## src/rtl/i2s_in_if.sv

```systemverilog
// rtl/i2s_in_if.sv - I2S receiver pin bundle: serial inputs from the source, parallel sample pair back.
// master = I2S source / sample consumer side, slave = i2s_in.
interface i2s_in_if #(
  parameter int DATA_WIDTH = 16
);
  logic                  d_in;
  logic                  ws_in;
  logic                  bclk_in;
  logic [DATA_WIDTH-1:0] left_out;
  logic [DATA_WIDTH-1:0] right_out;
  logic                  data_valid_out;
  logic                  frame_error_out;

  modport master (
    output d_in,
    output ws_in,
    output bclk_in,
    input  left_out,
    input  right_out,
    input  data_valid_out,
    input  frame_error_out
  );

  modport slave (
    input  d_in,
    input  ws_in,
    input  bclk_in,
    output left_out,
    output right_out,
    output data_valid_out,
    output frame_error_out
  );
endinterface

```

## src/rtl/i2s_in.sv

```systemverilog
// rtl/i2s_in.sv - I2S receiver: syncs bclk/ws/data into clk_in, delivers left/right pairs with a valid strobe.
// Optional slot-length check: define I2S_IN_FRAME_CHECK_EN.
module i2s_in #(
  parameter int DATA_WIDTH = 16
) (
  input  logic   clk_in,
  input  logic   reset_in,
  i2s_in_if.slave bus
);
  localparam logic [1:0] ST_UNLOCKED = 2'd0;
  localparam logic [1:0] ST_ARMING   = 2'd1;
  localparam logic [1:0] ST_RUN      = 2'd2;

  logic d_meta, d_s;
  logic ws_meta, ws_s;
  logic bclk_meta, bclk_s, bclk_d;

  logic [1:0]            state;
  logic                  ws_prev;
  logic [5:0]            bit_cnt;
  logic [DATA_WIDTH-1:0] shift_reg;
  logic [DATA_WIDTH-1:0] shifted;
  logic [DATA_WIDTH-1:0] left_hold;
  logic                  left_ok;
  logic [DATA_WIDTH-1:0] left_q;
  logic [DATA_WIDTH-1:0] right_q;
  logic                  valid_q;
  logic                  ferr_q;

  logic bclk_rise;
  logic boundary;
  logic slot_err;

  always_ff @(posedge clk_in) begin
    if (!reset_in) begin
      d_meta    <= 1'b0;
      d_s       <= 1'b0;
      ws_meta   <= 1'b0;
      ws_s      <= 1'b0;
      bclk_meta <= 1'b0;
      bclk_s    <= 1'b0;
      bclk_d    <= 1'b0;
    end else begin
      d_meta    <= bus.d_in;
      d_s       <= d_meta;
      ws_meta   <= bus.ws_in;
      ws_s      <= ws_meta;
      bclk_meta <= bus.bclk_in;
      bclk_s    <= bclk_meta;
      bclk_d    <= bclk_s;
    end
  end

  assign bclk_rise = bclk_s & ~bclk_d;
  // Word as it stands including the bit sampled on this edge (the one-bit-delay LSB).
  assign shifted   = {shift_reg[DATA_WIDTH-2:0], d_s};
  assign boundary  = (state != ST_UNLOCKED) && (ws_s != ws_prev);

`ifdef I2S_IN_FRAME_CHECK_EN
  localparam logic [5:0] LAST_BIT = 6'(DATA_WIDTH - 1);
  assign slot_err = (bit_cnt != LAST_BIT);
`else
  assign slot_err = 1'b0;
`endif

  always_ff @(posedge clk_in) begin
    if (!reset_in) begin
      state     <= ST_UNLOCKED;
      ws_prev   <= 1'b0;
      bit_cnt   <= 6'd0;
      shift_reg <= '0;
      left_hold <= '0;
      left_ok   <= 1'b0;
      left_q    <= '0;
      right_q   <= '0;
      valid_q   <= 1'b0;
      ferr_q    <= 1'b0;
    end else begin
      valid_q <= 1'b0;
      ferr_q  <= 1'b0;
      if (bclk_rise) begin
        shift_reg <= shifted;
        ws_prev   <= ws_s;
        if (boundary) begin
          bit_cnt <= 6'd0;
        end else if (bit_cnt != 6'h3f) begin
          bit_cnt <= bit_cnt + 6'd1;
        end

        case (state)
          ST_UNLOCKED: state <= ST_ARMING;
          ST_ARMING: begin
            if (boundary) state <= ST_RUN;
          end
          ST_RUN: begin
            if (boundary) begin
              if (slot_err) begin
                ferr_q  <= 1'b1;
                left_ok <= 1'b0;
              end else if (!ws_prev) begin
                left_hold <= shifted;
                left_ok   <= 1'b1;
              end else if (left_ok) begin
                left_q  <= left_hold;
                right_q <= shifted;
                valid_q <= 1'b1;
                left_ok <= 1'b0;
              end
            end
          end
          default: state <= ST_UNLOCKED;
        endcase
      end
    end
  end

  assign bus.left_out        = left_q;
  assign bus.right_out       = right_q;
  assign bus.data_valid_out  = valid_q;
  assign bus.frame_error_out = ferr_q;
endmodule

```

## src/flat_wrapper.sv

```systemverilog
// flat-port wrapper written by rule: the top's interface ports become plain ports
module i2s_in_flat 
#(
  parameter int DATA_WIDTH = 16
)
  (clk_in, reset_in, bus_d_in, bus_ws_in, bus_bclk_in, bus_left_out, bus_right_out, bus_data_valid_out, bus_frame_error_out);
  i2s_in_if #(.DATA_WIDTH(DATA_WIDTH)) bus_i ();
  input  logic clk_in;
  input  logic reset_in;
  input wire logic [$bits(bus_i.d_in)-1:0] bus_d_in;
  input wire logic [$bits(bus_i.ws_in)-1:0] bus_ws_in;
  input wire logic [$bits(bus_i.bclk_in)-1:0] bus_bclk_in;
  output wire logic [$bits(bus_i.left_out)-1:0] bus_left_out;
  output wire logic [$bits(bus_i.right_out)-1:0] bus_right_out;
  output wire logic [$bits(bus_i.data_valid_out)-1:0] bus_data_valid_out;
  output wire logic [$bits(bus_i.frame_error_out)-1:0] bus_frame_error_out;
  assign bus_i.d_in = bus_d_in;
  assign bus_i.ws_in = bus_ws_in;
  assign bus_i.bclk_in = bus_bclk_in;
  assign bus_left_out = bus_i.left_out;
  assign bus_right_out = bus_i.right_out;
  assign bus_data_valid_out = bus_i.data_valid_out;
  assign bus_frame_error_out = bus_i.frame_error_out;
  i2s_in #(.DATA_WIDTH(DATA_WIDTH)) u_core (.clk_in(clk_in), .reset_in(reset_in), .bus(bus_i));
endmodule
```

## config.mk

```make
export PLATFORM = ihp-sg13g2
export DESIGN_NAME = i2s_in_flat
export DESIGN_NICKNAME = d
export VERILOG_FILES = /design/src/rtl/i2s_in_if.sv /design/src/rtl/i2s_in.sv /design/src/flat_wrapper.sv
export SDC_FILE = /design/constraint.sdc
export NUM_CORES = 1
export LEC_CHECK = 0
export BUFFER_PORTS_ARGS = -buffer_cell sg13g2_buf_2
export CORE_MARGIN = 35
export CORE_UTILIZATION = 60
export CTS_CLUSTER_SIZE = 5
export DETAILED_ROUTE_END_ITERATION = 8
export PLACE_DENSITY = 0.95
export RECOVER_POWER = 25
export SYNTH_ARGS = -nofsm -noshare
export SYNTH_HDL_FRONTEND = slang
export SYNTH_SLANG_ARGS = --single-unit
```

## constraint.sdc

```tcl
create_clock -name clk_in -period 2.1 [get_ports clk_in]
set_clock_uncertainty 0.05 [all_clocks]
set_input_delay 0.105 -clock clk_in [delete_from_list [all_inputs] [get_ports clk_in]]
set_output_delay 0.105 -clock clk_in [all_outputs]
set_load 0.01 [all_outputs]
```

* Word-level counts from Yosys, hierarchy flattened
Cells that the tools add are included.
Storage, ports and cells: bits of input ports 5, register bits after elaboration 75, output and inout port bits 34
Cells by class: mux-type cells 4, eq/ne operators 4, bitwise operators 4, reductions and logical operators 8
Operator list (number):
- $reduce_and 5->1 | 2
- $pmux 2 s3 | 1
- $reduce_and 3->1 | 2
- $reduce_and 4->1 | 1
- $not 1->1 | 3
- $eq 2x1->1 const B | 1
- $eq 2x2->1 const B | 1
- $logic_not 2->1 | 1
- $mux 1 | 2
- $mux 2 | 1
- $ne 2x1->1 const B | 1
- $reduce_bool 2->1 | 1
- $and 1x1->1 | 1
- $logic_and 1x1->1 | 1
- $ne 1x1->1 | 1

* Depth between registers and ports, before layout
Gate-level depths: netlist of run 1.
depth after elaboration 4, mapped depth 5

* Worst setup path before layout of run 1
OpenSTA, ideal clock, no wires.
path type flip-flop to flip-flop, start register u_core.bclk_d, end register u_core.left_hold[0], arrival time 0.999 ns, period minus slack after synthesis 1.171 ns, path buffers 2, path slack 0.929 ns, stages on the path, launching flop included 6, data required time 1.928 ns, path through dfrbpq_1 nand2b_1 buf_4 nor4_2 buf_8 mux2_1
Between the ends: cells in the longest elaborated chain, start to end 3
RTL lines:
- start, declared | RTL line i2s_in.sv:16 | logic bclk_meta, bclk_s, bclk_d;
- start signal, assigned | RTL line i2s_in.sv:50 | bclk_d <= bclk_s;
- $not 1->1 | RTL line i2s_in.sv:54 | assign bclk_rise = bclk_s & ~bclk_d;
- $and 1x1->1 | RTL line i2s_in.sv:54
- $reduce_and 4->1 (no source line)
- end signal, assigned | RTL line i2s_in.sv:101 | left_hold <= shifted;
- end, declared | RTL line i2s_in.sv:23 | logic [DATA_WIDTH-1:0] left_hold;
No other way between the ends. A chain may end at the register's enable or synchronous reset.

* Final worst setup path of run 1
start register u_core.bclk_s, end register u_core.left_q[1], in the netlist u_core.bus.left_out[1]
Between the ends: cells in the longest elaborated chain, start to end 2
RTL lines:
- start, declared | RTL line i2s_in.sv:16
- start signal, assigned | RTL line i2s_in.sv:49 | bclk_s <= bclk_meta;
- $and 1x1->1 | RTL line i2s_in.sv:54
- $reduce_and 5->1 (no source line)
- end signal, assigned | RTL line i2s_in.sv:104 | left_q <= left_hold;
- end, declared | RTL line i2s_in.sv:25 | logic [DATA_WIDTH-1:0] left_q;
No other way between the ends.

==> results of run 1 <==
[timing repair]
action                    in CTS  in global routing
hold endpoints to repair       3                  0
gates resized for setup        0                  0
hold buffers                   3                  0
[where the power goes]
part / switching (mW) / internal (mW)
clock: 0.366 / 0.581
combinational: 0.0423 / 0.0217
sequential: 0.00562 / 1.95
[through the flow]
stage / total power, mW / hold slack, ps / setup WS (ps) / util [%]
after global routing: 3.04 / 78.0 / 576 / 77.9
final: 2.96 / 100 / 656 / 77.9
after global placement: 2.02 / 202 / 755 / 73.3
after floorplan: 2.01 / 146 / 929 / -
after detailed placement: 2.03 / 205 / 708 / 73.3
after CTS: 2.97 / 51.0 / 661 / 78.3
[synth_stat cells (all sizes together)]
cell and number:
nand2 2, nand2b 4, or3 1, and4 1
nor2b 1, tielo 1, buf 18, tiehi 1
nand4 1, mux2 64, nor3 1, o21ai 2
nand3b 3, xor2 1, dfrbpq 75, and2 89
a21o 1, nor4 1, nand3 2, inv 1
[metal layers]
metal   GRT usage [%]  wire length [um]
Metal2           13.2              5920
Metal3           6.89              3960
Metal4          0.366               313
Metal5              0                 0
[cells by family (layout without fill, tap and decap cells)]
logic type / after synthesis / in the layout / share of synthesized area, %
AO/OA/AOI/OAI: 3 / 3 / 0.509
XOR/XNOR: 1 / 1 / 0.240
buffers and inverters: 19 / 87 / 2.72
flip-flops: 75 / 75 / 60.6
multiplexers: 64 / 64 / 19.2
other: 2 / 76 / 0.240
AND/OR/NAND/NOR: 106 / 106 / 16.5
[cell type report]
| cell class | instances | area, um^2 | area share, % |
|---|---|---|---|
| Sequential cell | 75 | 3670 | 49.8 |
| Clock buffer | 17 | 392 | 5.31 |
| Tie cell | 76 | 552 | 7.47 |
| Clock inverter | 5 | 27.2 | 0.369 |
| Timing Repair Buffer | 64 | 524 | 7.10 |
| Multi-Input combinational cell | 174 | 2210 | 29.9 |
| Inverter | 1 | 5.44 | 0.0737 |
[worst paths after layout]
check                                         endpoint  slack, ps
setup reg to reg   u_core.bus.left_out[1]$_SDFFE_PN0P_        660
setup / recovery   u_core.bus.left_out[1]$_SDFFE_PN0P_        660
hold reg to reg                  u_core.d_s$_SDFF_PN0_        210
hold / removal    u_core.bus.left_out[14]$_SDFFE_PN0P_        100
[worst reg2reg max path, stage by stage (launching register included)]
cell	delay, ps
dfrbpq_1	210
nand2b_1	220
nor3_2	350
buf_1	290
mux2_1	210
==> run_results.csv, run 1 <==
group,metric,value,unit
worst_hold_path,hold_path.class,"input port to register",
detailed_routing,totalWireLength,10.2,mm
cts,cts-root-buf,"buf_4",
critical_path,crit_slowest_cell,"nor3_2",
layout,finalInstanceArea,7380,um^2
synth,ys_types,23,
floorplanning,start_util,63.9,%
worst_hold_path,hold_path_depth,3,
global_route,grt_remaining_overflow,0,
critical_path,cp_top_family,"simple AND/OR/NAND/NOR gates",
outcome,violations,"max-fanout violations",
critical_path,end_kind,"register",
critical_path,worstSetupStartpoint,"u_core.bclk_s$_SDFF_PN0_",
layout,nNetsFinal,414,
synth,yosys-top-cells-area,"dfrbpq_1 61%, mux2_1 19%, and2_1 13%, buf_1 1.6%, nand3b_1 0.63%",
synth,netlist_instances,270,
synth,synth_area,6060,um^2
cts,clk_latency,340,ps
cts,cts.sinks,75,
cts,cts_tree,"built",
job,max_cap_violations,0,
global_route,grt_max_degree,17,
synth,ys_warn_count,1,
detailed_routing,drc,0,
global_route,globalRouteTotalUtil,4.94,%
placed_design,gp_congestion,0.490,
critical_path,cp-start-kind,"register",
synth,yosysSeqAreaShare,60.6,%
synth,synth-seq-cells,75,
sta,post-route-min-period,1440,ps
critical_path,worst_ep_required_time,2270,ps
sta,report.final.slew_viol_count,0,
critical_path,cp.arrival,1610,ps
global_route,grt_pass1_wl,15.7,mm
sta,finalSetupViolations,0,
floorplanning,rows,25,
cts,numCtsBuffers,17,
layout,fillers,362,
placed_design,io_buffers,37,
sta,fanout_violations,1,
layout,layout_common_cells,"89 x and2_1, 75 x dfrbpq_1, 75 x tiehi",
floorplanning,die_area,29100,um^2
cts,cts_setup_buffers,0,
detailed_routing,vias,2149,
placed_design,placed_area,6950,um^2
outcome,status,"finished, violations left",
synth,synth_area_leader_cell,"dfrbpq_1",
pwr,power.leakage,181,nW
layout,drive_gt1_share,8.98,%
layout,antennaDiodeCount,0,
detailed_routing,wl_per_cell,24.7,um
critical_path,crit_buf_inv,1,
synth,synth_top_cell_area_share,60.6,%
global_route,antenna_found_initial,0,
global_route,grt_pass1_vias,2259,
worst_hold_path,hp-start,"reset_in",
cts,cts_buffer_depth,2,
floorplanning,die_w,171,um
detailed_routing,drtPass1Iterations,4,
critical_path,r2r_start,"u_core.bclk_s$_SDFF_PN0_",
synth,synth.avg_cell_area,22.4,um^2
detailed_routing,drt-initial-drc-count,134,
critical_path,crit_type,"register to register",
critical_path,max_stage_delay,350,ps
cts,htree_levels,4,
placed_design,hpwl,7.62,mm
sta,fin_tns_setup,0,ps
pwr,powerDensity,401,nW/um^2
sta,clock.fmax,0.692,GHz
cts,clk_pin_slew,30,ps
sta,rsz0062_at_grt,"no",
detailed_routing,ant_nets,0,
sta,worstMarginPinSlew,410,ps
critical_path,path_cells,"nand2b_1, nor3_2, buf_1, mux2_1",
pwr,peakVddDrop,5230,uV
placed_design,placedCellCount,387,
floorplanning,die_y,171,um
floorplanning,taps,0,
sta,period_share,68.8,%
floorplanning,design.core.area,9480,um^2
critical_path,cp_num_cells,4,
critical_path,crit_fanout,8,
layout,syn_to_final_growth,21.8,%
critical_path,reg2reg_depth,4,
sta,max-slew-margin-rel,83.6,%
layout,final_common_cell,"and2_1",
layout,final_cell_count_no_fill,412,
sta,hold_viol,0,
floorplanning,io_pins,39,
detailed_routing,avgViaCountPerCell,5.22,
Note: power is estimated with default switching activity, not from simulation.
==> run 2: changes to the inputs <==
--- a/config.mk
+++ b/config.mk
@@ -7,10 +7,10 @@
 export LEC_CHECK = 0
 export BUFFER_PORTS_ARGS = -buffer_cell sg13g2_buf_2
 export CORE_MARGIN = 35
-export CORE_UTILIZATION = 60
+export CORE_UTILIZATION = 57
 export CTS_CLUSTER_SIZE = 5
 export DETAILED_ROUTE_END_ITERATION = 8
-export PLACE_DENSITY = 0.95
+export PLACE_DENSITY = 0.91
 export RECOVER_POWER = 25
 export SYNTH_ARGS = -nofsm -noshare
 export SYNTH_HDL_FRONTEND = slang
==> constraint.sdc (replaced) <==
create_clock -name clk_in -period 1.38 [get_ports clk_in]
set_clock_uncertainty 0.05 [all_clocks]
set_input_delay 0.069 -clock clk_in [delete_from_list [all_inputs] [get_ports clk_in]]
set_output_delay 0.069 -clock clk_in [all_outputs]
set_load 0.01 [all_outputs]
==> run 2 against run 1 <==
  * The flow still finishes with violations (max-fanout violations)
  * Global-route usage decreased by 0.54 points
  * Final cell count increased by 0.49%
  * Non-clock buffer count increased by 2
  * Combinational power increased by 50%
  * First-iteration DRC count decreased by 47%
  * Die area increased by 3.1%
  * Total power increased by 52%
  * Register-to-register slack got worse by 510 ps
  * Core utilization decreased by 4.5 points
  * Maximum frequency increased by 17%
  * Via count decreased by 3.3%
  * Largest cell class unchanged
  * Largest power group unchanged
==> run_results.csv, run 2 (synthesized netlist as in run 1, its figures left out) <==
group,metric,value,unit
placed_design,gp_congestion,0.491,
outcome,status,"finished, violations left",
sta,period_share,89.5,%
pwr,powerDensity,607,nW/um^2
sta,worstMarginPinSlew,349,ps
layout,post-route-util,73.4,%
layout,nNetsFinal,416,
job,max_cap_violations,0,
floorplanning,rows,26,
floorplanning,design.core.area,10100,um^2
outcome,violations,"max-fanout violations",
cts,cts-root-buf,"buf_4",
layout,final_common_cell,"and2_1",
detailed_routing,wl_per_cell,23.1,um
placed_design,dp_slack,166,ps
worst_hold_path,hold_path.class,"register to register",
sta,post-route-min-period,1240,ps
layout,final_cell_count_no_fill,414,
floorplanning,die_y,173,um
sta,report.final.slew_viol_count,0,
detailed_routing,drc,0,
floorplanning,die_area,30000,um^2
global_route,use_metal2,11.5,%
placed_design,io_buffers,37,
global_route,grt_max_degree,17,
global_route,antenna_found_initial,0,
sta,setup_slack,145,ps
cts,numCtsBuffers,17,
sta,rsz0062_at_grt,"no",
placed_design,placedCellCount,388,
sta,hold_viol,0,
detailed_routing,drt-initial-drc-count,71,
pwr,total_power,4.50,mW
global_route,grt_busiest_layer,"Metal2",
detailed_routing,wl_metal2,5.66,mm
cts,htree_levels,4,
placed_design,placed_area,6970,um^2
cts,clk_latency,330,ps
layout,syn_to_final_growth,22.2,%
placed_design,hpwl,7.23,mm
detailed_routing,avgViaCountPerCell,5.02,
global_route,globalRouteTotalUtil,4.40,%
floorplanning,taps,0,
cts,cts-resized-gates,0,
global_route,use_metal3,6.62,%
sta,finalSetupViolations,0,
global_route,use_metal4,0,%
layout,antennaDiodeCount,0,
cts,cts_buffer_depth,2,
critical_path,crit_type,"register to register",
critical_path,cp.arrival,1400,ps
critical_path,worst_ep_required_time,1550,ps
sta,clock.fmax,0.810,GHz
detailed_routing,drtPass1Iterations,4,
cts,clk_pin_slew,30,ps
critical_path,cp-start-kind,"register",
layout,drive_gt1_share,7.97,%
global_route,grt_pass1_wl,14.8,mm
critical_path,crit_fanout,7,
critical_path,end_kind,"register",
detailed_routing,ant_nets,0,
floorplanning,die_w,173,um
sta,fanout_violations,1,
sta,fin_tns_setup,0,ps
layout,finalInstanceArea,7410,um^2
layout,layout_common_cells,"89 x and2_1, 75 x dfrbpq_1, 75 x tiehi",
sta,whs,211,ps
floorplanning,io_pins,39,
detailed_routing,vias,2079,
floorplanning,start_util,60.0,%
global_route,grt_pass1_vias,2268,
pwr,power.leakage,214,nW
layout,fillers,433,
cts,cts_tree,"built",
sta,max-slew-margin-rel,86.1,%
pwr,peakVddDrop,4030,uV
detailed_routing,metal4_length,96,um
global_route,grt_remaining_overflow,0,
cts,cts.sinks,75,
detailed_routing,totalWireLength,9.57,mm
detailed_routing,routed-wl-metal3,3.81,mm
==> run 2: changes by cell type in the layout (fill, tap and decap cells not counted), sizes merged <==
cell	before	now
buf	78	79
dlygate4sd3	3	4
==> run 2: metal layers <==
| layer | vias to the layer above | part of all wire [%] |
|---|---|---|
| Metal1 | 1173 | - |
| Metal2 | 873 | 59 |
| Metal4 | 0 | 1.0 |
| Metal5 | - | 0 |
| Metal3 | 33 | 40 |
==> run 2: layout make-up <==
class	count	area (um^2)	area share, %
multi-input combinational	174	2210	29.8
timing repair buffer	66	552	7.45
inverter	1	5.44	0.0735
clock buffer	17	392	5.29
tie	76	552	7.45
sequential	75	3670	49.6
clock inverter	5	27.2	0.367
==> run 2: worst max-delay path, stage by stage (launching register included) <==
cell and delay (ps):
dfrbpq_1 250, nand3b_1 160, nor3_2 230, buf_1 240, mux2_1 200
==> run 2: path summary, 6_finish.rpt <==
kind                                    start  depth (start not counted)  slack (ps)                                  end
setup / recovery  u_core.ws_prev$_SDFFE_PN0P_                          4         140  u_core.bus.left_out[3]$_SDFFE_PN0P_
hold / removal    u_core.bclk_meta$_SDFF_PN0_                          1         210             u_core.bclk_s$_SDFF_PN0_
setup reg to reg  u_core.ws_prev$_SDFFE_PN0P_                          4         140  u_core.bus.left_out[3]$_SDFFE_PN0P_
hold reg to reg   u_core.bclk_meta$_SDFF_PN0_                          1         210             u_core.bclk_s$_SDFF_PN0_
==> run 2: repair_timing <==
item / 4_1_cts / 5_1_grt
endpoints found under the setup margin: 0 / 0
endpoints found under the hold margin: 3 / 1
hold buffers: 3 / 1
setup buffers: 0 / 0
==> run 2: where the power goes <==
group	switching (mW)	internal [mW]
sequential	0.00874	2.96
clock	0.549	0.884
combinational	0.0621	0.0343
total	0.620	3.88
==> run 3: changes to the inputs <==
--- a/config.mk
+++ b/config.mk
@@ -7,10 +7,10 @@
 export LEC_CHECK = 0
 export BUFFER_PORTS_ARGS = -buffer_cell sg13g2_buf_2
 export CORE_MARGIN = 35
-export CORE_UTILIZATION = 57
+export CORE_UTILIZATION = 60
 export CTS_CLUSTER_SIZE = 5
 export DETAILED_ROUTE_END_ITERATION = 8
-export PLACE_DENSITY = 0.91
+export PLACE_DENSITY = 0.95
 export RECOVER_POWER = 25
 export SYNTH_ARGS = -nofsm -noshare
 export SYNTH_HDL_FRONTEND = slang
==> constraint.sdc (replaced) <==
create_clock -name clk_in -period 1.6 [get_ports clk_in]
set_clock_uncertainty 0.05 [all_clocks]
set_input_delay 0.08 -clock clk_in [delete_from_list [all_inputs] [get_ports clk_in]]
set_output_delay 0.08 -clock clk_in [all_outputs]
set_load 0.01 [all_outputs]
==> run 3 against run 2 <==
  * The flow still finishes with violations (max-fanout violations)
  * Via count increased by 1.2%
  * Design area about the same
  * Die area decreased by 3.0%
  * Sequential share of layout area about the same
  * Worst hold slack got worse by 160 ps
  * Register-to-register slack improved by 160 ps
  * Global-route usage increased by 0.55 points
  * Setup slack improved by 160 ps
  * Critical path type unchanged
  * Largest power group unchanged
  * Highest routed layer unchanged
==> run_results.csv, run 3 (synthesized netlist as in run 1, its figures left out) <==
group,metric,value,unit
floorplanning,start_util,63.9,%
detailed_routing,wl_metal2,6.03,mm
critical_path,end_kind,"register",
global_route,antenna_found_initial,0,
layout,layout_common_cells,"89 x and2_1, 75 x dfrbpq_1, 75 x tiehi",
cts,cts.sinks,75,
layout,antennaDiodeCount,0,
cts,cts_setup_buffers,0,
sta,fin_tns_setup,0,ps
sta,finalSetupViolations,0,
sta,clock.fmax,0.770,GHz
layout,final_common_cell,"and2_1",
placed_design,hpwl,7.78,mm
detailed_routing,drt-initial-drc-count,132,
detailed_routing,wl_per_cell,24.3,um
sta,period_share,81.2,%
global_route,grt_remaining_overflow,0,
sta,hold_viol,0,
global_route,globalRouteTotalUtil,4.95,%
pwr,p_sw_share,14.0,%
sta,post-route-min-period,1300,ps
cts,cts_buffer_depth,2,
pwr,powerDensity,524,nW/um^2
floorplanning,design.core.area,9480,um^2
sta,whs,55.0,ps
critical_path,cp.arrival,1460,ps
detailed_routing,ant_nets,0,
layout,nNetsFinal,416,
cts,numCtsBuffers,17,
layout,ff_latch_area,3670,um^2
pwr,p_seq_share,65.8,%
outcome,violations,"max-fanout violations",
placed_design,io_buffers,37,
critical_path,crit_fanout,6,
sta,worstMarginPinSlew,451,ps
floorplanning,io_pins,39,
sta,report.final.slew_viol_count,0,
pwr,p_comb_share,2.1,%
floorplanning,taps,0,
cts,cts-resized-gates,0,
global_route,grt_pass1_vias,2271,
critical_path,cp-start-kind,"register",
pwr,p_clk_share,32.0,%
layout,syn_to_final_growth,22.3,%
layout,multiInputGateArea,2210,um^2
pwr,peakVddDrop,5660,uV
global_route,grt_pass1_wl,15.8,mm
layout,drive_gt1_share,9.18,%
pwr,p_int,3.34,mW
critical_path,worst_ep_required_time,1760,ps
sta,max-slew-margin-rel,82.0,%
layout,fillers,355,
detailed_routing,drtPass1Iterations,4,
worst_hold_path,hold_path.class,"input port to register",
sta,fanout_violations,1,
detailed_routing,avgViaCountPerCell,5.08,
placed_design,gp_congestion,0.493,
sta,rsz0062_at_grt,"no",
global_route,grt_max_degree,17,
cts,cts-root-buf,"buf_4",
outcome,status,"finished, violations left",
placed_design,dp_slack,308,ps
sta,setup_slack,301,ps
job,max_cap_violations,0,
floorplanning,die_y,171,um
pwr,power.leakage,182,nW
floorplanning,die_area,29100,um^2
critical_path,crit_type,"register to register",
cts,ctsHoldBuffers,3,
pwr,total_power,3.89,mW
cts,clk_pin_slew,30,ps
detailed_routing,vias,2103,
detailed_routing,routed-wl-metal3,3.83,mm
cts,htree_levels,4,
detailed_routing,totalWireLength,10.0,mm
detailed_routing,drc,0,
floorplanning,die_w,171,um
pwr,switchingPower,544,uW
layout,post-route-util,78.2,%
cts,cts_tree,"built",
floorplanning,rows,25,
cts,clk_latency,330,ps
detailed_routing,metal4_length,178,um
-- run 3: cell types whose count changed in the layout (fill, tap and decap cells not counted) --
cell,previous run,this run
buf_2,12,18
buf_1,48,44
buf_4,3,1
buf_8,16,17
dlygate4sd3_1,4,3
-- run 3: layout make-up --
cell class | count | area share [%]
clock buffers | 17 | 5.29
clock inverters | 5 | 0.367
inverters | 1 | 0.0734
repair buffers | 66 | 7.49
flip-flops and latches | 75 | 49.6
multi-input cells | 174 | 29.8
tie cells | 76 | 7.44
-- run 3: per-layer routing --
metal   share of wire [%]  vias to the layer above  global-route usage [%]
Metal1                  -                     1164                       -
Metal2                 60                      909                    13.2
Metal3                 38                       30                    7.10
Metal4                1.8                        0                   0.137
Metal5                  0                        -                       0
-- run 3: path summary, 6_finish.rpt --
| kind | start | end | slack (ps) | depth (start not counted) |
|---|---|---|---|---|
| setup reg to reg | u_core.state[0]$_SDFFE_PN0P_ | u_core.left_hold[5]$_SDFFE_PN0P_ | 300 | 4 |
| hold / removal | reset_in | u_core.shift_reg[7]$_SDFFE_PN0P_ | 60 | 3 |
| hold reg to reg | u_core.ws_meta$_SDFF_PN0_ | u_core.ws_s$_SDFF_PN0_ | 210 | 1 |
| setup / recovery | u_core.state[0]$_SDFFE_PN0P_ | u_core.left_hold[5]$_SDFFE_PN0P_ | 300 | 4 |
-- run 3: worst max-delay path: stages (launching register included) --
cell and delay, ps:
dfrbpq_1 190, nand2b_1 160, nor4_2 390, buf_2 220, mux2_1 170
-- run 3: per-stage QoR --
| stage | std cells | area [um^2] |
|---|---|---|
| floorplan | 344 | 6600 |
| global placement | 389 | 6980 |
| detailed placement | 389 | 6980 |
| CTS | 414 | 7450 |
| global route | 414 | 7410 |
| finish | 414 | 7410 |
-- run 3: power by group through the flow --
stage	Clock, mW	Combinational, mW	Sequential [mW]
finish	1.25	0.0824	2.56
global placement	0	0.0703	2.58
floorplan	0	0.0579	2.58
detailed placement	0	0.0729	2.59
global route	1.34	0.0937	2.56
CTS	1.26	0.0780	2.56
